<file path="src/rtl/gmii_tx_mac_if.sv">
// Byte-stream handshake between a frame source and the GMII transmit framer.
// The source drives data/valid/last and the framer answers with ready.
interface gmii_tx_mac_if;
  logic [7:0] s_tdata;
  logic       s_tvalid;
  logic       s_tlast;
  logic       s_tready;

  modport master (
    output s_tdata,
    output s_tvalid,
    output s_tlast,
    input  s_tready
  );

  modport slave (
    input  s_tdata,
    input  s_tvalid,
    input  s_tlast,
    output s_tready
  );
endinterface

</file>
<file path="src/rtl/gmii_tx_mac.sv">
// Transmit MAC framer: wraps a payload byte stream with preamble, SFD,
// zero padding and the Ethernet FCS, then holds off for the inter-frame gap.
// Every GMII output is registered; the byte registered in a cycle belongs to
// the state the FSM is in during that cycle, so the transition out of IDLE
// already launches the first preamble byte.
module gmii_tx_mac #(
  parameter int PREAMBLE_LEN = 7,
  parameter int MIN_FRAME    = 60,
  parameter int IFG_BYTES    = 12
) (
  input  logic           gmii_tx_clk,
  input  logic           sys_rst_n,
  gmii_tx_mac_if.slave   s_axis,
  output logic [7:0]     gmii_txd,
  output logic           gmii_tx_en,
  output logic           gmii_tx_er,
  output logic           tx_busy,
  output logic           frame_done,
  output logic           underrun
);

  localparam logic [2:0] ST_IDLE = 3'd0;
  localparam logic [2:0] ST_PRE  = 3'd1;
  localparam logic [2:0] ST_SFD  = 3'd2;
  localparam logic [2:0] ST_DATA = 3'd3;
  localparam logic [2:0] ST_PAD  = 3'd4;
  localparam logic [2:0] ST_FCS  = 3'd5;
  localparam logic [2:0] ST_IFG  = 3'd6;
  localparam logic [2:0] ST_DROP = 3'd7;

  // The IDLE exit already emits one preamble byte, so PRE covers the rest.
  localparam logic [10:0] PRE_LAST = 11'(PREAMBLE_LEN - 2);
  localparam logic [10:0] IFG_LAST = 11'(IFG_BYTES - 1);
  localparam logic [11:0] MIN_LEN  = 12'(MIN_FRAME);

  logic [2:0]  state;
  logic [10:0] cnt;
  logic [31:0] crc;
  logic [11:0] cnt_inc;
  logic [10:0] cnt_sat;
  logic [31:0] fcs;
  logic [7:0]  fcs_byte;

  // Reflected CRC-32 (poly 0x04C11DB7 as 0xEDB88320), one byte per call.
  function automatic logic [31:0] crc32_byte(input logic [31:0] c, input logic [7:0] d);
    logic [31:0] r;
    r = c;
    for (int i = 0; i < 8; i++) begin
      r = (r[0] ^ d[i]) ? ((r >> 1) ^ 32'hEDB88320) : (r >> 1);
    end
    return r;
  endfunction

  // The pad compare uses an unsaturated 12-bit view so long frames never pad.
  assign cnt_inc = {1'b0, cnt} + 12'd1;
  assign cnt_sat = (cnt == 11'h7FF) ? cnt : cnt + 11'd1;
  assign fcs     = ~crc;

  // DROP also accepts bytes so an aborted frame can be drained upstream.
  assign s_axis.s_tready = (state == ST_DATA) || (state == ST_DROP);
  assign tx_busy         = (state != ST_IDLE);

  // Select the FCS byte to send, least significant byte first.
  always_comb begin
    fcs_byte = fcs[7:0];
    case (cnt[1:0])
      2'd1:    fcs_byte = fcs[15:8];
      2'd2:    fcs_byte = fcs[23:16];
      2'd3:    fcs_byte = fcs[31:24];
      default: fcs_byte = fcs[7:0];
    endcase
  end

  // Framing FSM with registered GMII outputs, CRC and the shared byte counter.
  always_ff @(posedge gmii_tx_clk or negedge sys_rst_n) begin
    if (!sys_rst_n) begin
      state      <= ST_IDLE;
      cnt        <= 11'd0;
      crc        <= 32'hFFFFFFFF;
      gmii_txd   <= 8'h00;
      gmii_tx_en <= 1'b0;
      gmii_tx_er <= 1'b0;
      frame_done <= 1'b0;
      underrun   <= 1'b0;
    end else begin
      gmii_txd   <= 8'h00;
      gmii_tx_en <= 1'b0;
      gmii_tx_er <= 1'b0;
      frame_done <= 1'b0;
      underrun   <= 1'b0;
      case (state)
        ST_IDLE: begin
          if (s_axis.s_tvalid) begin
            gmii_tx_en <= 1'b1;
            gmii_txd   <= 8'h55;
            cnt        <= 11'd0;
            state      <= (PREAMBLE_LEN > 1) ? ST_PRE : ST_SFD;
          end
        end
        ST_PRE: begin
          gmii_tx_en <= 1'b1;
          gmii_txd   <= 8'h55;
          if (cnt == PRE_LAST) state <= ST_SFD;
          else                 cnt   <= cnt + 11'd1;
        end
        ST_SFD: begin
          gmii_tx_en <= 1'b1;
          gmii_txd   <= 8'hD5;
          crc        <= 32'hFFFFFFFF;
          cnt        <= 11'd0;
          state      <= ST_DATA;
        end
        ST_DATA: begin
          gmii_tx_en <= 1'b1;
          if (s_axis.s_tvalid) begin
            gmii_txd <= s_axis.s_tdata;
            crc      <= crc32_byte(crc, s_axis.s_tdata);
            cnt      <= cnt_sat;
            if (s_axis.s_tlast) begin
              if (cnt_inc < MIN_LEN) begin
                state <= ST_PAD;
              end else begin
                state <= ST_FCS;
                cnt   <= 11'd0;
              end
            end
          end else begin
            gmii_tx_er <= 1'b1;
            underrun   <= 1'b1;
            cnt        <= 11'd0;
            state      <= s_axis.s_tlast ? ST_IFG : ST_DROP;
          end
        end
        ST_PAD: begin
          gmii_tx_en <= 1'b1;
          crc        <= crc32_byte(crc, 8'h00);
          cnt        <= cnt_sat;
          if (cnt_inc >= MIN_LEN) begin
            state <= ST_FCS;
            cnt   <= 11'd0;
          end
        end
        ST_FCS: begin
          gmii_tx_en <= 1'b1;
          gmii_txd   <= fcs_byte;
          if (cnt[1:0] == 2'd3) begin
            frame_done <= 1'b1;
            cnt        <= 11'd0;
            state      <= ST_IFG;
          end else begin
            cnt <= cnt + 11'd1;
          end
        end
        ST_IFG: begin
          if (cnt == IFG_LAST) begin
            cnt   <= 11'd0;
            state <= ST_IDLE;
          end else begin
            cnt <= cnt + 11'd1;
          end
        end
        ST_DROP: begin
          if (s_axis.s_tvalid && s_axis.s_tlast) begin
            cnt   <= 11'd0;
            state <= ST_IFG;
          end
        end
        default: state <= ST_IDLE;
      endcase
    end
  end

endmodule

</file>
<file path="src/flat_wrapper.sv">
// flat-port wrapper written by rule: the top's interface ports become plain ports
module gmii_tx_mac_flat 
#(
  parameter int PREAMBLE_LEN = 7,
  parameter int MIN_FRAME    = 60,
  parameter int IFG_BYTES    = 12
)
  (gmii_tx_clk, sys_rst_n, gmii_txd, gmii_tx_en, gmii_tx_er, tx_busy, frame_done, underrun, s_axis_s_tdata, s_axis_s_tvalid, s_axis_s_tlast, s_axis_s_tready);
  gmii_tx_mac_if s_axis_i ();
  input  logic gmii_tx_clk;
  input  logic sys_rst_n;
  output logic [7:0] gmii_txd;
  output logic gmii_tx_en;
  output logic gmii_tx_er;
  output logic tx_busy;
  output logic frame_done;
  output logic underrun;
  input wire logic [$bits(s_axis_i.s_tdata)-1:0] s_axis_s_tdata;
  input wire logic [$bits(s_axis_i.s_tvalid)-1:0] s_axis_s_tvalid;
  input wire logic [$bits(s_axis_i.s_tlast)-1:0] s_axis_s_tlast;
  output wire logic [$bits(s_axis_i.s_tready)-1:0] s_axis_s_tready;
  assign s_axis_i.s_tdata = s_axis_s_tdata;
  assign s_axis_i.s_tvalid = s_axis_s_tvalid;
  assign s_axis_i.s_tlast = s_axis_s_tlast;
  assign s_axis_s_tready = s_axis_i.s_tready;
  gmii_tx_mac #(.PREAMBLE_LEN(PREAMBLE_LEN), .MIN_FRAME(MIN_FRAME), .IFG_BYTES(IFG_BYTES)) u_core (.gmii_tx_clk(gmii_tx_clk), .sys_rst_n(sys_rst_n), .s_axis(s_axis_i), .gmii_txd(gmii_txd), .gmii_tx_en(gmii_tx_en), .gmii_tx_er(gmii_tx_er), .tx_busy(tx_busy), .frame_done(frame_done), .underrun(underrun));
endmodule
</file>
<file path="config.mk">
export PLATFORM = ihp-sg13g2
export DESIGN_NAME = gmii_tx_mac_flat
export DESIGN_NICKNAME = d
export VERILOG_FILES = /design/src/rtl/gmii_tx_mac_if.sv /design/src/rtl/gmii_tx_mac.sv /design/src/flat_wrapper.sv
export SDC_FILE = /design/constraint.sdc
export NUM_CORES = 1
export LEC_CHECK = 0
export BUFFER_PORTS_ARGS = -buffer_cell sg13g2_buf_2
export CORE_AREA = 18 18 147 150
export DETAILED_ROUTE_END_ITERATION = 10
export DIE_AREA = 0 0 165 168
export PLACE_DENSITY = 0.75
export SLEW_MARGIN = 20
export SYNTH_ARGS = -nofsm -noshare
export SYNTH_HDL_FRONTEND = slang
export SYNTH_SLANG_ARGS = --single-unit
</file>
<file path="constraint.sdc">
create_clock -name gmii_tx_clk -period 2.45 [get_ports gmii_tx_clk]
set_clock_uncertainty 0.2 [all_clocks]
set_input_delay 0 -clock gmii_tx_clk [delete_from_list [all_inputs] [get_ports gmii_tx_clk]]
set_output_delay 0 -clock gmii_tx_clk [all_outputs]
set_load 0.05 [all_outputs]
</file>
<file path="ihp-sg13g2_excerpts/config.mk">
# Some lines of ihp-sg13g2/config.mk
# The design's config.mk overrides what is set with ?=.
export DONT_USE_CELLS += \
sg13g2_lgcp_1 \
sg13g2_sighold \
sg13g2_slgcp_1 \
sg13g2_dfrbp_2
export MIN_ROUTING_LAYER    ?= Metal2
export MAX_ROUTING_LAYER    ?= Metal5
</file>
<file path="ihp-sg13g2_excerpts/tech.lef">
# Some lines of ihp-sg13g2/lef/sg13g2_tech.lef
LAYER Metal1
  TYPE ROUTING ;
  DIRECTION HORIZONTAL ;
  PITCH 0.42 ;
  WIDTH 0.16 ;
END Metal1
LAYER Metal2
  TYPE ROUTING ;
  DIRECTION VERTICAL ;
  PITCH 0.48 ;
  WIDTH 0.20 ;
END Metal2
LAYER Metal3
  TYPE ROUTING ;
  DIRECTION HORIZONTAL ;
  PITCH 0.42 ;
  WIDTH 0.20 ;
END Metal3
LAYER Metal4
  TYPE ROUTING ;
  DIRECTION VERTICAL ;
  PITCH 0.48 ;
  WIDTH 0.20 ;
END Metal4
LAYER Metal5
  TYPE ROUTING ;
  DIRECTION HORIZONTAL ;
  PITCH 0.42 ;
  WIDTH 0.20 ;
END Metal5
# Some lines of ihp-sg13g2/lef/sg13g2_stdcell.lef
SITE CoreSite
  CLASS CORE ;
  SIZE 0.48 BY 3.78 ;
END CoreSite
</file>
<file path="ihp-sg13g2_excerpts/setRC.tcl">
# Some lines of ihp-sg13g2/setRC.tcl
# Resistance in kohm and capacitance in pF, per um of wire. Final timing uses extracted values instead.
set_layer_rc -layer Metal2 -resistance 2.53519E-03 -capacitance 1.69121E-04
set_layer_rc -layer Metal3 -resistance 1.54329E-03 -capacitance 1.82832E-04
set_layer_rc -layer Metal4 -resistance 6.31424E-04 -capacitance 1.66454E-04
set_layer_rc -layer Metal5 -resistance 6.84051E-04 -capacitance 8.57431E-05
set_wire_rc -signal -resistance 2.07259E-03 -capacitance 1.73072E-04
set_wire_rc -clock -resistance 2.48603E-03 -capacitance 1.44812E-04
</file>
<file path="ihp-sg13g2_excerpts/cells.lib">
/* Parts of the Liberty data used for synthesis and timing (excerpt, values as in the source). It
   holds, for a selection of cell families, the type with the most total area after synthesis of the
   first run. It also covers part of the worst setup path after layout of the first run. Delay
   tables are given for some arcs of that path, cut to the rows and columns near its slews and
   loads. Where several tables fit an arc's edges, the slowest sets its delay; tables that set no
   delay on this path are left out. Other cells, attributes and tables are omitted. */
/* ihp-sg13g2/lib/sg13g2_stdcell_typ_1p20V_25C.lib */
library (sg13g2_stdcell_typ_1p20V_25C) {
  delay_model : table_lookup;
  capacitive_load_unit (1,pf);
  leakage_power_unit : "1pW";
  time_unit : "1ns";
  voltage_unit : "1V";
  nom_temperature : 25;
  nom_voltage : 1.2;
  operating_conditions (sg13g2_stdcell_typ_1p20V_25C) {
    process : 1;
    temperature : 25;
    voltage : 1.2;
  }
  lu_table_template (TIMING_DELAY_7x7ds1) {
    variable_1 : input_net_transition;
    variable_2 : total_output_net_capacitance;
  }
  cell (sg13g2_a21oi_1) {
    area : 9.072;
    pin (Y) {
      direction : "output";
      function : "!((A1*A2)+B1)";
      timing () {
        related_pin : "B1";
        timing_sense : negative_unate;
        timing_type : combinational;
        when : "(A1 * !A2)";
        cell_fall (TIMING_DELAY_7x7ds1) {
          index_1 ("0.0966, 0.174, 0.3294");
          index_2 ("0.001, 0.0234, 0.039");
          values ( \
            "0.0440485, 0.120523, 0.158282", \
            "0.0556424, 0.155019, 0.199287", \
            "0.0705636, 0.206756, 0.263456" \
          );
        }
      }
    }
    pin (A1) {
      direction : "input";
      capacitance : 0.00301392;
    }
    pin (A2) {
      direction : "input";
      capacitance : 0.00304949;
    }
    pin (B1) {
      direction : "input";
      capacitance : 0.00287829;
    }
  }
  cell (sg13g2_a221oi_1) {
    area : 14.5152;
    pin (Y) {
      direction : "output";
      function : "!((A1*A2)+(B1*B2)+C1)";
      timing () {
        related_pin : "A2";
        timing_sense : negative_unate;
        timing_type : combinational;
        when : "(A1 * B1 * !B2 * !C1)";
        cell_rise (TIMING_DELAY_7x7ds1) {
          index_1 ("0.0186, 0.0966, 0.174");
          index_2 ("0.001, 0.0234");
          values ( \
            "0.118621, 0.318279", \
            "0.148888, 0.349803", \
            "0.16945, 0.373222" \
          );
        }
      }
    }
    pin (A1) {
      direction : "input";
      capacitance : 0.00296655;
    }
    pin (A2) {
      direction : "input";
      capacitance : 0.00300247;
    }
    pin (B1) {
      direction : "input";
      capacitance : 0.00292453;
    }
    pin (B2) {
      direction : "input";
      capacitance : 0.00302059;
    }
    pin (C1) {
      direction : "input";
      capacitance : 0.0028559;
    }
  }
  cell (sg13g2_buf_1) {
    area : 7.2576;
    pin (X) {
      direction : "output";
      function : "A";
      timing () {
        related_pin : "A";
        timing_sense : positive_unate;
        timing_type : combinational;
        cell_rise (TIMING_DELAY_7x7ds1) {
          index_1 ("0.0186, 0.0966");
          index_2 ("0.0234, 0.039, 0.0648, 0.108");
          values ( \
            "0.115315, 0.158891, 0.230819, 0.350969", \
            "0.149228, 0.192875, 0.26469, 0.385024" \
          );
        }
      }
    }
    pin (A) {
      direction : "input";
      capacitance : 0.00226339;
    }
  }
  cell (sg13g2_dfrbpq_1) {
    area : 48.9888;
    cell_leakage_power : 510.516;
    pin (Q) {
      direction : "output";
      function : "IQ";
      timing () {
        related_pin : "CLK";
        timing_sense : non_unate;
        timing_type : rising_edge;
        cell_rise (TIMING_DELAY_7x7ds1) {
          index_1 ("0.0186, 0.0966");
          index_2 ("0.039, 0.0648, 0.108");
          values ( \
            "0.264872, 0.336742, 0.456284", \
            "0.303134, 0.374646, 0.494267" \
          );
        }
      }
    }
    pin (CLK) {
      direction : "input";
      capacitance : 0.00276968;
    }
    pin (D) {
      direction : "input";
      capacitance : 0.00141962;
    }
    pin (RESET_B) {
      direction : "input";
      capacitance : 0.00508666;
    }
    ff (IQ,IQN) {
      clear : "RESET_B'";
      clocked_on : "CLK";
      next_state : "D";
    }
  }
  cell (sg13g2_nand2_1) {
    area : 7.2576;
    cell_leakage_power : 81.2456;
    pin (Y) {
      direction : "output";
      function : "!(A*B)";
    }
    pin (A) {
      direction : "input";
      capacitance : 0.00288593;
    }
    pin (B) {
      direction : "input";
      capacitance : 0.00297812;
    }
  }
  cell (sg13g2_o21ai_1) {
    area : 9.072;
    cell_leakage_power : 126.64;
    pin (Y) {
      direction : "output";
      function : "!((A1+A2)*B1)";
    }
    pin (A1) {
      direction : "input";
      capacitance : 0.00337155;
    }
    pin (A2) {
      direction : "input";
      capacitance : 0.0033406;
    }
    pin (B1) {
      direction : "input";
      capacitance : 0.00320963;
    }
  }
  cell (sg13g2_xnor2_1) {
    area : 14.5152;
    cell_leakage_power : 194.767;
    pin (Y) {
      direction : "output";
      function : "!(A^B)";
      timing () {
        related_pin : "A";
        timing_sense : positive_unate;
        timing_type : combinational;
        when : "B";
        cell_rise (TIMING_DELAY_7x7ds1) {
          index_1 ("0.0966, 0.174, 0.3294");
          index_2 ("0.001, 0.0234, 0.039, 0.0648");
          values ( \
            "0.10391, 0.172873, 0.216345, 0.287862", \
            "0.125105, 0.195179, 0.238819, 0.31038", \
            "0.155739, 0.228027, 0.271689, 0.343391" \
          );
        }
      }
      timing () {
        related_pin : "A";
        timing_sense : non_unate;
        timing_type : combinational;
        cell_rise (TIMING_DELAY_7x7ds1) {
          index_1 ("0.174, 0.3294, 0.6408");
          index_2 ("0.001, 0.0234, 0.039, 0.0648");
          values ( \
            "0.0990472, 0.246367, 0.337443, 0.486359", \
            "0.12188, 0.295512, 0.392438, 0.544284", \
            "0.150674, 0.374493, 0.486539, 0.652652" \
          );
        }
        cell_fall (TIMING_DELAY_7x7ds1) {
          index_1 ("0.174, 0.3294");
          index_2 ("0.001, 0.0234, 0.039");
          values ( \
            "0.0959418, 0.212407, 0.280224", \
            "0.121883, 0.265173, 0.340749" \
          );
        }
      }
      timing () {
        related_pin : "B";
        timing_sense : non_unate;
        timing_type : combinational;
        cell_rise (TIMING_DELAY_7x7ds1) {
          index_1 ("0.174, 0.3294, 0.6408, 1.263");
          index_2 ("0.0234, 0.039");
          values ( \
            "0.250497, 0.341779", \
            "0.310498, 0.410206", \
            "0.402467, 0.524303", \
            "0.52849, 0.685582" \
          );
        }
      }
    }
    pin (A) {
      direction : "input";
      capacitance : 0.00562179;
    }
    pin (B) {
      direction : "input";
      capacitance : 0.00508831;
    }
  }
}
</file>
# Word-level counts from Yosys, hierarchy flattened
# Index checks and enable logic that the tools add are counted.
# op_classes
addsub	2
magnitude_cmp	2
n_eq_ne	22
mux	50
bitwise_logic	24
reduce_logical	9
# ops
op	n
$mux 32	17
$not 13->14	15
$mux 11	10
$pmux 32 s3	1
$pmux 11 s8	1
$pmux 8 s5	1
$not 32->32	1
$mux 3	8
$pmux 3 s8	1
$pmux 8 s3	1
$add 11x1->12 const B	1
$eq 3x3->1 const B	4
$ge 12x6->1 const B	1
$lt 12x6->1 const B	1
$add 11x1->11 const B	1
$eq 11x11->1 const B	1
$eq 11x3->1 const B	1
$eq 11x4->1 const B	1
$mux 8	1
$ne 2x1->1 const B	4
$ne 2x2->1 const B	4
$xor 1x1->1	8
$mux 1	7
$mux 7	1
14 further kinds	17
# word_totals
reg_bits	57
in_bits	12
out_inout_bits	14
elab_cells	116

# Logic depth before layout (Yosys ltp)
# Gate-level depths: netlist of the first run.
# depth
word_depth	18
ltp_mapped	9
ltp_nobuf	7

# Worst setup path before layout of the first run
# OpenSTA, ideal clock, no wires.
# synth_timing
path_kind	register -> register
from	register u_core.crc[6]
to	register u_core.crc[19]
setup_time_ns	0.126
t_arrival_ns	1.370
required_ns	2.124
path_slack_ns	0.754
stages_incl_launch_ff	8
n_path_buf	1
synth_period_minus_slack_ns	1.696
path_cell_list	dfrbpq_1 -> buf_16 -> xnor2_1 -> xnor2_1 -> xnor2_1 -> xnor2_1 -> xnor2_1 -> o21ai_1
# synth_via
elab_chain_len	13
elab_cells_between_ends	22
cone_classes	mux: 18; bitwise: 4
# synth_lines
element	line_no	source
start, declared	gmii_tx_mac.sv:38	logic [31:0] crc;
start signal, assigned	gmii_tx_mac.sv:117	crc <= crc32_byte(crc, s_axis.s_tdata);
start signal, assigned	gmii_tx_mac.sv:136	crc <= crc32_byte(crc, 8'h00);
$not 13->14 (no line)	n/a	
$mux 32 (6 in a row)	gmii_tx_mac.sv:49	r = (r[0] ^ d[i]) ? ((r >> 1) ^ 32'hEDB88320) : (r >> 1);
$xor 1x1->1	gmii_tx_mac.sv:49	
$mux 32	gmii_tx_mac.sv:49	
$not 13->14 (no line)	n/a	
$mux 32	gmii_tx_mac.sv:49	
$mux 32	gmii_tx_mac.sv:115	if (s_axis.s_tvalid) begin
$pmux 32 s3 (*)	gmii_tx_mac.sv:91	case (state)
# Mark *: on every way between the ends. The rest lies on a longest branch, timed or not. The select of a mux whose other input is x is not followed.
# A chain may end at the register's enable or synchronous reset.

# Worst setup path after layout of the first run
# layout_timing
from	register u_core.crc[4]
to	register u_core.crc[24]
# layout_via
elab_chain_len	13
elab_cells_between_ends	23
cone_classes	mux: 18; bitwise: 5
# layout_lines
element	line_no
$mux 32 (4 in a row)	gmii_tx_mac.sv:49
$xor 1x1->1	gmii_tx_mac.sv:49
$mux 32	gmii_tx_mac.sv:49
$not 13->14 (no line)	n/a
$mux 32 (2 in a row)	gmii_tx_mac.sv:49
$not 13->14 (no line)	n/a
$mux 32	gmii_tx_mac.sv:49
$mux 32	gmii_tx_mac.sv:115
$pmux 32 s3 (*)	gmii_tx_mac.sv:91
# Marked as above.

# Cells and area after synthesis of the first run, for the excerpt's cell types
# synth_cells_by_type
cell	n	total_area_um2
dfrbpq_1	57	2792.4
xnor2_1	106	1538.6
o21ai_1	49	444.5
nand2_1	54	391.9
buf_1	41	297.6
a21oi_1	23	208.7
a221oi_1	5	72.6
types not in the excerpt (24)	195	2355.7
total	530	8101.9

# Worst setup path after layout of the first run, arc by arc
# With extracted wires. A load is pins plus wire; the timer also models wire resistance, so a delay can differ from the table's value at that load.
# layout_launch
path_kind	register -> register
launch_clk_at_ns	0.3314
# layout_path_arcs
cell	arc	edges	input_wire_delay_ns	in_slew_ns	output_load_pF	cell_delay_ns
dfrbpq_1	CLK->Q	rise->rise	0.0000	0.0314	0.0576	0.3220
xnor2_1	A->Y	rise->rise	0.0018	0.2376	0.0038	0.1466
buf_1	A->X	rise->rise	0.0000	0.0840	0.0529	0.2256
xnor2_1	A->Y	rise->rise	0.0002	0.2197	0.0368	0.3401
xnor2_1	B->Y	rise->rise	0.0003	0.3302	0.0268	0.3322
xnor2_1	A->Y	rise->fall	0.0002	0.2806	0.0054	0.1399
a221oi_1	A2->Y	fall->rise	0.0000	0.0771	0.0071	0.1958
a21oi_1	B1->Y	rise->fall	0.0001	0.1581	0.0049	0.0696
# layout_capture
t_arrival_ns	2.1059
required_ns	2.4469
path_slack_ns	0.3410

==> results_dict.tcl, run 1 <==
set metrics [dict create \
    initial_core_util_pct 49.0 \
    drv.max_cap_violation_count 0 \
    worst_slew_pin_slew_ps 539 \
    first_pass_iters 5 \
    violations "max-fanout violations" \
    drv_fanout 1 \
    grt_pass1_wl_um 26100 \
    pwr-share-seq_pct 30.9 \
    die_w_um 165 \
    synthMuxAreaShare_pct 4.21 \
    cts_tree "built" \
    overflow 0 \
    htreeDepth 4 \
    root_buffer "buf_4" \
    viasPerCell 6.73 \
    synth_nets 542 \
    required_ps 2450 \
    yosysSeqAreaShare_pct 34.5 \
    wl_per_cell_um 28.1 \
    synth_comb_area_leader "XOR/XNOR gates" \
    postLayoutCoreUtil_pct 53.2 \
    ys_seq_elements 57 \
    final_cell_mix "xnor2_1, dfrbpq_1, nand2_1" \
    cts.sinks 57 \
    gp_congestion 0.525 \
    synth-main-ff-cell "dfrbpq_1" \
    p_int_uw 3820 \
    die_height_um 168 \
    syn_inst 530 \
    synth_xor_area_share_pct 24.0 \
    p_leak_uw 0.533 \
    synth_compound_area_share_pct 15.3 \
    setup_viol 0 \
    min_period_ps 2110 \
    p_sw_share_pct 40.2 \
    status "finished with violations" \
    portBuffers 25 \
    p_sw_uw 2560 \
    ioPinCount 26 \
    cp_max_fo 7 \
    hp-class "in2reg" \
    path_clk_slew_ps 30 \
    combPwrFrac_pct 56.7 \
    clock_latency_ps 340 \
    fin_nets 592 \
    fp.coreArea_um2 16500 \
    area_delta_synth_final_pct 8.62 \
    synth_cell_type_count 31 \
    p_clk_share_pct 12.4 \
    postRouteAntennaNets 0 \
    cts_resized 0 \
    critPathCaptureType "register" \
    cp.arrival_ps 2110 \
    start_kind "register" \
    vias 3936 \
    tns_ps 0 \
    dp_hpwl_um 12700 \
    drive_gt1_share_pct 7.86 \
    period_share_pct 86.1 \
    diodes 0 \
    ctsLongestPathBuffers 2 \
    drtIter0Drc 345 \
    syn_avg_cell_area_um2 15.3 \
    criticalPathCategory "reg2reg" \
    synthesis.area_um2 8100 \
    grt_usage_pct 8.29 \
    grt_pass1_vias 3941 \
    numCtsBuffers 17 \
    maxSlewViolCount 0 \
    taps 0 \
    dieArea_um2 27700 \
    layout_commonest_cell "xnor2_1" \
    rsz0062_at_grt "false" \
    antenna_found_initial 0 \
    post-route-drc-count 0 \
    vdd_drop_max_mv 11.4 \
    grt_start_max_net_pins 17 \
    yosysWarningCount 1 \
    fmax_mhz 474 \
    synthSimpleGateAreaFrac_pct 15.0 \
    maxSlewHeadroom_pct 78.5 \
    hold_viol_final 0 \
    wirelength_um 16500 \
    p_per_area_nw_per_um2 725 \
    rows 34 \
    total_power_uw 6380 \
]
## Yosys cell counts, types with 3 or more instances
cell	n	area share, %
or3_1	3	0.47
xor2_1	28	5.0
and2_1	6	0.67
o21ai_1	49	5.5
xnor2_1	106	19
and3_1	5	0.78
a221oi_1	5	0.90
nor3_1	5	0.56
buf_2	4	0.45
dfrbpq_1	57	34
and4_1	3	0.54
mux4_1	8	3.8
a21o_1	12	1.9
a22oi_1	33	4.4
nand4_1	3	0.40
buf_1	41	3.7
nand2_1	54	4.8
nand2b_1	9	1.0
nor2b_1	9	1.0
nor2_1	17	1.5
a21oi_1	23	2.6
inv_1	19	1.3
nand3_1	18	2.0
## flip-flops by register name, indices dropped and copies added, names as in the netlist
| signal | cells |
|---|---|
| u_core.crc | 32 |
| u_core.cnt | 11 |
| u_core.gmii_txd | 8 |
| u_core.state | 3 |
| u_core.frame_done | 1 |
| u_core.gmii_tx_en | 1 |
| u_core.gmii_tx_er | 1 |
## cell families (layout without fill, tap and decap cells)
logic type	after synthesis	count (layout)
flip-flops	57	57
multiplexers	10	10
buffers and inverters	68	123
AO/OA/AOI/OAI	122	122
XOR/XNOR	134	134
AND/OR/NAND/NOR	139	139
## layer usage
layer	vias up	wire length [um]	part of all wire, %	GRT usage (%)
Metal1	1956	-	-	-
Metal2	1834	8240	50	20.4
Metal5	-	0	0	0
Metal3	146	7480	45	13.3
Metal4	0	733	4.5	0.0803
## layout make-up
cell class,count,area (um2)
Clock inverter,7,38.1
Multi-Input combinational cell,405,4740
Fill cell,924,7730
Timing Repair Buffer,80,740
Sequential cell,57,2790
Inverter,19,103
Clock buffer,17,392
## final timing paths
check,end,from,cells after the start,slack (ps)
max in group asynchronous,u_core.cnt[3]$_DFFE_PN0P_,sys_rst_n,4,1400
min reg2reg,u_core.cnt[7]$_DFFE_PN0P_,u_core.cnt[7]$_DFFE_PN0P_,2,110
max reg2reg,u_core.crc[24]$_DFFE_PN1P_,u_core.crc[4]$_DFFE_PN1P_,7,340
min in group asynchronous,u_core.crc[3]$_DFFE_PN1P_,sys_rst_n,2,90
min,u_core.crc[11]$_DFFE_PN1P_,s_axis_s_tdata[3],4,80
max,u_core.crc[24]$_DFFE_PN1P_,u_core.crc[4]$_DFFE_PN1P_,7,340
## power by group through the flow
stage | Combinational [uW] | Sequential (uW) | Clock (uW)
2_1_floorplan | 2850 | 1970 | 0
3_3_place_gp | 3440 | 1970 | 0
3_5_place_dp | 3520 | 1980 | 0
4_1_cts | 3560 | 1970 | 800
5_1_grt | 3920 | 2000 | 846
6_report | 3620 | 1970 | 792
## what timing repair did
item / CTS / global route
hold buffers: 12 / 0
setup buffers: 0 / 0
endpoints found under the hold margin: 53 / 0
## metrics by stage
step	instances	hold WS, ps	area [um2]	worst slack [ps]
2_1_floorplan	530	-103	8100	754
3_3_place_gp	549	35.4	8180	509
3_5_place_dp	549	37.7	8180	431
4_1_cts	585	69.4	8800	425
5_1_grt	585	69.3	8800	274
6_report	585	77.4	8800	341
## worst max-delay path: stages (launching register included)
cell and delay, ps:
dfrbpq_1 320, xnor2_1 150, buf_1 230, xnor2_1 340, xnor2_1 330, xnor2_1 140, a221oi_1 200, a21oi_1 70
Note: power is estimated with default switching activity, not from simulation.
==> inputs of run 2 (changes only) <==
--- a/config.mk
+++ b/config.mk
@@ -6,9 +6,9 @@
 export NUM_CORES = 1
 export LEC_CHECK = 0
 export BUFFER_PORTS_ARGS = -buffer_cell sg13g2_buf_2
-export CORE_AREA = 18 18 147 150
+export CORE_AREA = 18 18 162 136
 export DETAILED_ROUTE_END_ITERATION = 10
-export DIE_AREA = 0 0 165 168
+export DIE_AREA = 0 0 180 154
 export PLACE_DENSITY = 0.75
 export SLEW_MARGIN = 20
 export SYNTH_ARGS = -nofsm -noshare
==> constraint.sdc (replaced) <==
create_clock -name gmii_tx_clk -period 2 [get_ports gmii_tx_clk]
set_clock_uncertainty 0.2 [all_clocks]
set_input_delay 0 -clock gmii_tx_clk [delete_from_list [all_inputs] [get_ports gmii_tx_clk]]
set_output_delay 0 -clock gmii_tx_clk [all_outputs]
set_load 0.05 [all_outputs]
==> run 2 against run 1 <==
Against the previous run: the flow still finishes with violations (max-fanout violations); power grew 37%; utilization rose by 4.1 points; non-clock buffer count rose by 22; count of clock-buffer cells in the layout unchanged; wire length up 9.7%; maximum frequency rose by 13%; final cell count rose by 3.8%; clock power is 110% higher; die area unchanged; global-route usage increased by 0.81 points; first-iteration DRC count grew 15%; worst hold slack gained 36 ps; largest cell class unchanged.
==> results_dict.tcl, run 2 (synthesized netlist as in run 1, its figures left out) <==
set metrics [dict create \
    instances_no_fill 607 \
    layout_commonest_cell "xnor2_1" \
    cp.arrival_ps 1840 \
    rsz0062_at_grt "false" \
    area_delta_synth_final_pct 15.1 \
    die_height_um 154 \
    antenna_found_initial 0 \
    portBuffers 25 \
    crit_path_start "u_core.crc[6]$_DFFE_PN1P_" \
    grt_pass1_wl_um 28600 \
    cts_tree "built" \
    placed_cell_area_um2 8330 \
    grt_pass1_vias 4203 \
    violations "max-fanout violations" \
    reg2reg_from "u_core.crc[6]$_DFFE_PN1P_" \
    start_kind "register" \
    rows 30 \
    clock_latency_ps 300 \
    diodes 0 \
    period_share_pct 93.6 \
    final_cell_mix "xnor2_1, buf_1, dfrbpq_1" \
    root_buffer "buf_8" \
    cp_max_fo 7 \
    hp-start "u_core.cnt[7]$_DFFE_PN0P_" \
    initial_core_util_pct 49.8 \
    metal3_wirelength_um 8480 \
    drive_gt1_share_pct 8.07 \
    post-route-drc-count 0 \
    grt_usage_pct 9.10 \
    total_power_uw 8750 \
    criticalPathCategory "reg2reg" \
    wl_per_cell_um 29.8 \
    htreeDepth 4 \
    vdd_drop_max_mv 17.6 \
    numCtsBuffers 17 \
    die_w_um 180 \
    tns_ps 0 \
    first_pass_iters 4 \
    worst_slew_pin_slew_ps 381 \
    drv_fanout 1 \
    status "finished with violations" \
    ctsLongestPathBuffers 2 \
    p_per_area_nw_per_um2 938 \
    stdcell_area_um2 9330 \
    maxSlewViolCount 0 \
    required_ps 1960 \
    vias 4241 \
    hold_viol_final 0 \
    setup_viol 0 \
    postLayoutCoreUtil_pct 57.3 \
    critPathCaptureType "register" \
    hp-class "reg2reg" \
    largest_reg_flops 32 \
    fmax_mhz 534 \
    drv.max_cap_violation_count 0 \
    wl_metal4_um 1200 \
    dp_cells 569 \
    p_leak_uw 0.503 \
    viasPerCell 6.99 \
    metal2_length_um 8330 \
    min_period_ps 1870 \
    drtIter0Drc 397 \
    postRouteAntennaNets 0 \
    taps 0 \
    wirelength_um 18100 \
    ioPinCount 26 \
    overflow 0 \
    path_clk_slew_ps 30 \
    gp_congestion 0.520 \
    cts.sinks 57 \
    grt_start_max_net_pins 17 \
    top_layer "Metal5" \
    reg.largest.list "u_core.crc (32), u_core.cnt (11), u_core.gmii_txd (8)" \
    maxSlewHeadroom_pct 84.8 \
    fin_nets 614 \
    dieArea_um2 27700 \
    fp.coreArea_um2 16300 \
    dp_hpwl_um 13400 \
    top_register "u_core.crc" \
]
-- run 2: layout make-up --
| type | count | area, um2 |
|---|---|---|
| fillers | 848 | 6950 |
| multi-input cells | 405 | 4740 |
| flip-flops and latches | 57 | 2790 |
| repair buffers | 102 | 911 |
| clock buffers | 17 | 749 |
| inverters | 19 | 103 |
| clock inverters | 7 | 38.1 |
-- run 2: timing repair --
item                                    CTS  global route
hold buffers                             12             0
endpoints found under the hold margin    43             0
endpoints found under the setup margin    0             4
setup buffers                             0             2
resized for setup                         0             0
-- run 2: worst max-delay path, stage by stage (launching register included) --
cell	delay, ps
dfrbpq_1	290
xnor2_1	180
xnor2_1	240
xnor2_1	350
xnor2_1	260
xnor2_1	140
o21ai_1	80
-- run 2: worst paths after layout --
| kind | endpoint | slack (ps) | cells past startpoint |
|---|---|---|---|
| min reg2reg | u_core.cnt[7]$_DFFE_PN0P_ | 110 | 2 |
| max reg2reg | u_core.crc[23]$_DFFE_PN1P_ | 130 | 6 |
| min in group asynchronous | u_core.cnt[5]$_DFFE_PN0P_ | 130 | 2 |
| max | u_core.crc[23]$_DFFE_PN1P_ | 130 | 6 |
| max in group asynchronous | u_core.crc[5]$_DFFE_PN1P_ | 850 | 4 |
| min | u_core.cnt[7]$_DFFE_PN0P_ | 110 | 2 |
-- run 2: report_power, final --
part,total [uW],switching [uW],internal [uW]
clock,1670,464,1210
sequential,2430,286,2140
combinational,4660,2660,1990
total,8750,3410,5340
-- run 2: metal layers --
metal   GRT usage (%)  up-vias
Metal4          0.295        6
Metal2           22.3     2009
Metal1              -     1997
Metal5              0        -
Metal3           14.8      229
-- run 2: stage by stage --
stage | setup WS (ps) | hold slack (ps)
2_1_floorplan | 304 | -103
3_3_place_gp | 278 | 34.3
3_5_place_dp | 103 | 41.6
4_1_cts | 83.5 | 95.6
5_1_grt | 17.2 | 135
6_report | 127 | 113
==> inputs of run 3 (changes only) <==
--- a/config.mk
+++ b/config.mk
@@ -9,7 +9,9 @@
 export CORE_AREA = 18 18 162 136
 export DETAILED_ROUTE_END_ITERATION = 10
 export DIE_AREA = 0 0 180 154
+export MAX_ROUTING_LAYER = Metal4
 export PLACE_DENSITY = 0.75
+export REMOVE_ABC_BUFFERS = 1
 export SLEW_MARGIN = 20
 export SYNTH_ARGS = -nofsm -noshare
 export SYNTH_HDL_FRONTEND = slang
==> run 3 against run 2 <==
Against the previous run: the flow still finishes with violations (max-fanout violations); wire length down 0.84%; sequential cell count stayed put; die area unchanged; via count shrank 4.0%; critical path depth rose by 1; worst setup slack improved by 20 ps; largest cell class unchanged; final cell count fell by 0.33%; count of clock-buffer cells in the layout did not move; worst hold slack worse by 6.8 ps; sequential share of layout area unchanged.
==> results_dict.tcl, run 3 (synthesized netlist as in run 1, its figures left out) <==
set metrics [dict create \
    start_kind "register" \
    reg.largest.list "u_core.crc (32), u_core.cnt (11), u_core.gmii_txd (8)" \
    cp.depth 7 \
    dp_hpwl_um 13600 \
    grt_usage_pct 12.4 \
    root_buffer "buf_8" \
    ctsLongestPathBuffers 2 \
    metal3_wirelength_um 8310 \
    gp_congestion 0.647 \
    reg2reg_depth 7 \
    hp-start "u_core.cnt[7]$_DFFE_PN0P_" \
    fin_nets 612 \
    cp_max_fo 7 \
    path_clk_slew_ps 30 \
    die_w_um 180 \
    cts_resized 0 \
    required_ps 1970 \
    top_layer "Metal4" \
    antenna_found_initial 0 \
    htreeDepth 4 \
    overflow 0 \
    viasPerCell 6.73 \
    hp-class "reg2reg" \
    setup_viol 0 \
    drive_gt1_share_pct 8.10 \
    dieArea_um2 27700 \
    critical-path-top-delay-family "XOR/XNOR gates" \
    critPathCaptureType "register" \
    layout_commonest_cell "xnor2_1" \
    grt_pass1_vias 4134 \
    taps 0 \
    first_pass_iters 4 \
    diodes 0 \
    path_cells "xnor2_1 -> xnor2_1 -> buf_1 -> xnor2_1 -> xnor2_1 -> a221oi_1 -> a21oi_1" \
    area_delta_synth_final_pct 15.1 \
    vias 4070 \
    multiInputGateArea_um2 4740 \
    rsz0062_at_grt "false" \
    fillers 867 \
    setup_ws_ps 147 \
    criticalPathCategory "reg2reg" \
    final_cell_mix "xnor2_1, dfrbpq_1, buf_1" \
    cts.sinks 57 \
    dp_slack_ps 57.2 \
    wl_per_cell_um 29.6 \
    die_height_um 154 \
    largest_reg_flops 32 \
    placed_cell_area_um2 8310 \
    drv_fanout 1 \
    violations "max-fanout violations" \
    ioPinCount 26 \
    min_period_ps 1850 \
    max_stage_delay_ps 280 \
    fp.coreArea_um2 16300 \
    reg2reg_from "u_core.crc[1]$_DFFE_PN1P_" \
    worst-path-buf-inv 1 \
    portBuffers 25 \
    rows 30 \
    worst_slew_pin_slew_ps 501 \
    maxSlewViolCount 0 \
    maxSlewHeadroom_pct 80.0 \
    r2r_end "u_core.crc[24]$_DFFE_PN1P_" \
    clock_latency_ps 290 \
    metal2_length_um 8440 \
    r2r_slack_ps 150 \
    numCtsBuffers 17 \
    drtIter0Drc 366 \
    holdPathStages 2 \
    wl_metal4_um 1160 \
    hold-path-endpoint "u_core.cnt[7]$_DFFE_PN0P_" \
    stdcell_area_um2 9330 \
    fmax_mhz 540 \
    initial_core_util_pct 49.8 \
    status "finished with violations" \
    worst_path_max_delay_cell "dfrbpq_1" \
    drv.max_cap_violation_count 0 \
    post-route-drc-count 0 \
    postRouteAntennaNets 0 \
    cp.arrival_ps 1820 \
    seq_area_um2 2790 \
    grt_start_max_net_pins 17 \
    grt_pass1_wl_um 28100 \
    top_register "u_core.crc" \
    wirelength_um 17900 \
    hold_viol_final 0 \
    crit_top_cell "xnor2_1" \
    cts_tree "built" \
    period_share_pct 92.7 \
]
[run 3: layer usage]
metal | vias to the layer above | global-route usage [%]
Metal3 | 196 | 14.4
Metal1 | 1999 | -
Metal5 | - | -
Metal2 | 1875 | 21.6
Metal4 | 0 | 0.673
[run 3: tightest hold or removal path, delay by kind of cell (launching register included)]
kind,cells,cell delay [ps]
flops,1,180
compound gates,1,50
buf+inv,1,40
[run 3: what timing repair did]
item | in CTS | in global routing
setup buffers | 0 | 3
hold endpoints to repair | 38 | 0
hold buffers | 13 | 0
setup endpoints to repair | 0 | 5
[run 3: through the flow]
step           instances  TNS (ps)  hold WS [ps]  util (%)
3_3_place_gp         565         0          27.1      51.0
6_report             605         0           106      57.3
5_1_grt              605         0          89.6      57.3
4_1_cts              602         0          85.3      57.2
3_5_place_dp         565         0          33.0      51.0
2_1_floorplan        481     -5810          -142         -
[run 3: layout make-up]
cell class	instances	area share, %
Clock buffer	17	8.03
Multi-Input combinational cell	405	50.8
Clock inverter	7	0.408
Sequential cell	57	29.9
Inverter	19	1.11
Timing Repair Buffer	100	9.76
[run 3: worst max-delay path by stage]
stage                                      from                          to  slack (ps)
floorplan           u_core.state[1]$_DFFE_PN0P_  u_core.crc[26]$_DFFE_PN1P_        -260
global placement      u_core.crc[1]$_DFFE_PN1P_  u_core.crc[19]$_DFFE_PN1P_         230
detailed placement    u_core.crc[1]$_DFFE_PN1P_  u_core.crc[23]$_DFFE_PN1P_          60
CTS                   u_core.crc[1]$_DFFE_PN1P_  u_core.crc[23]$_DFFE_PN1P_          40
global route          u_core.crc[1]$_DFFE_PN1P_  u_core.crc[19]$_DFFE_PN1P_          80
finish                u_core.crc[1]$_DFFE_PN1P_  u_core.crc[24]$_DFFE_PN1P_         150
Power of run 3 is not shown: default switching activity piles up to over one toggle a cycle in this logic, so the estimate is an artifact.
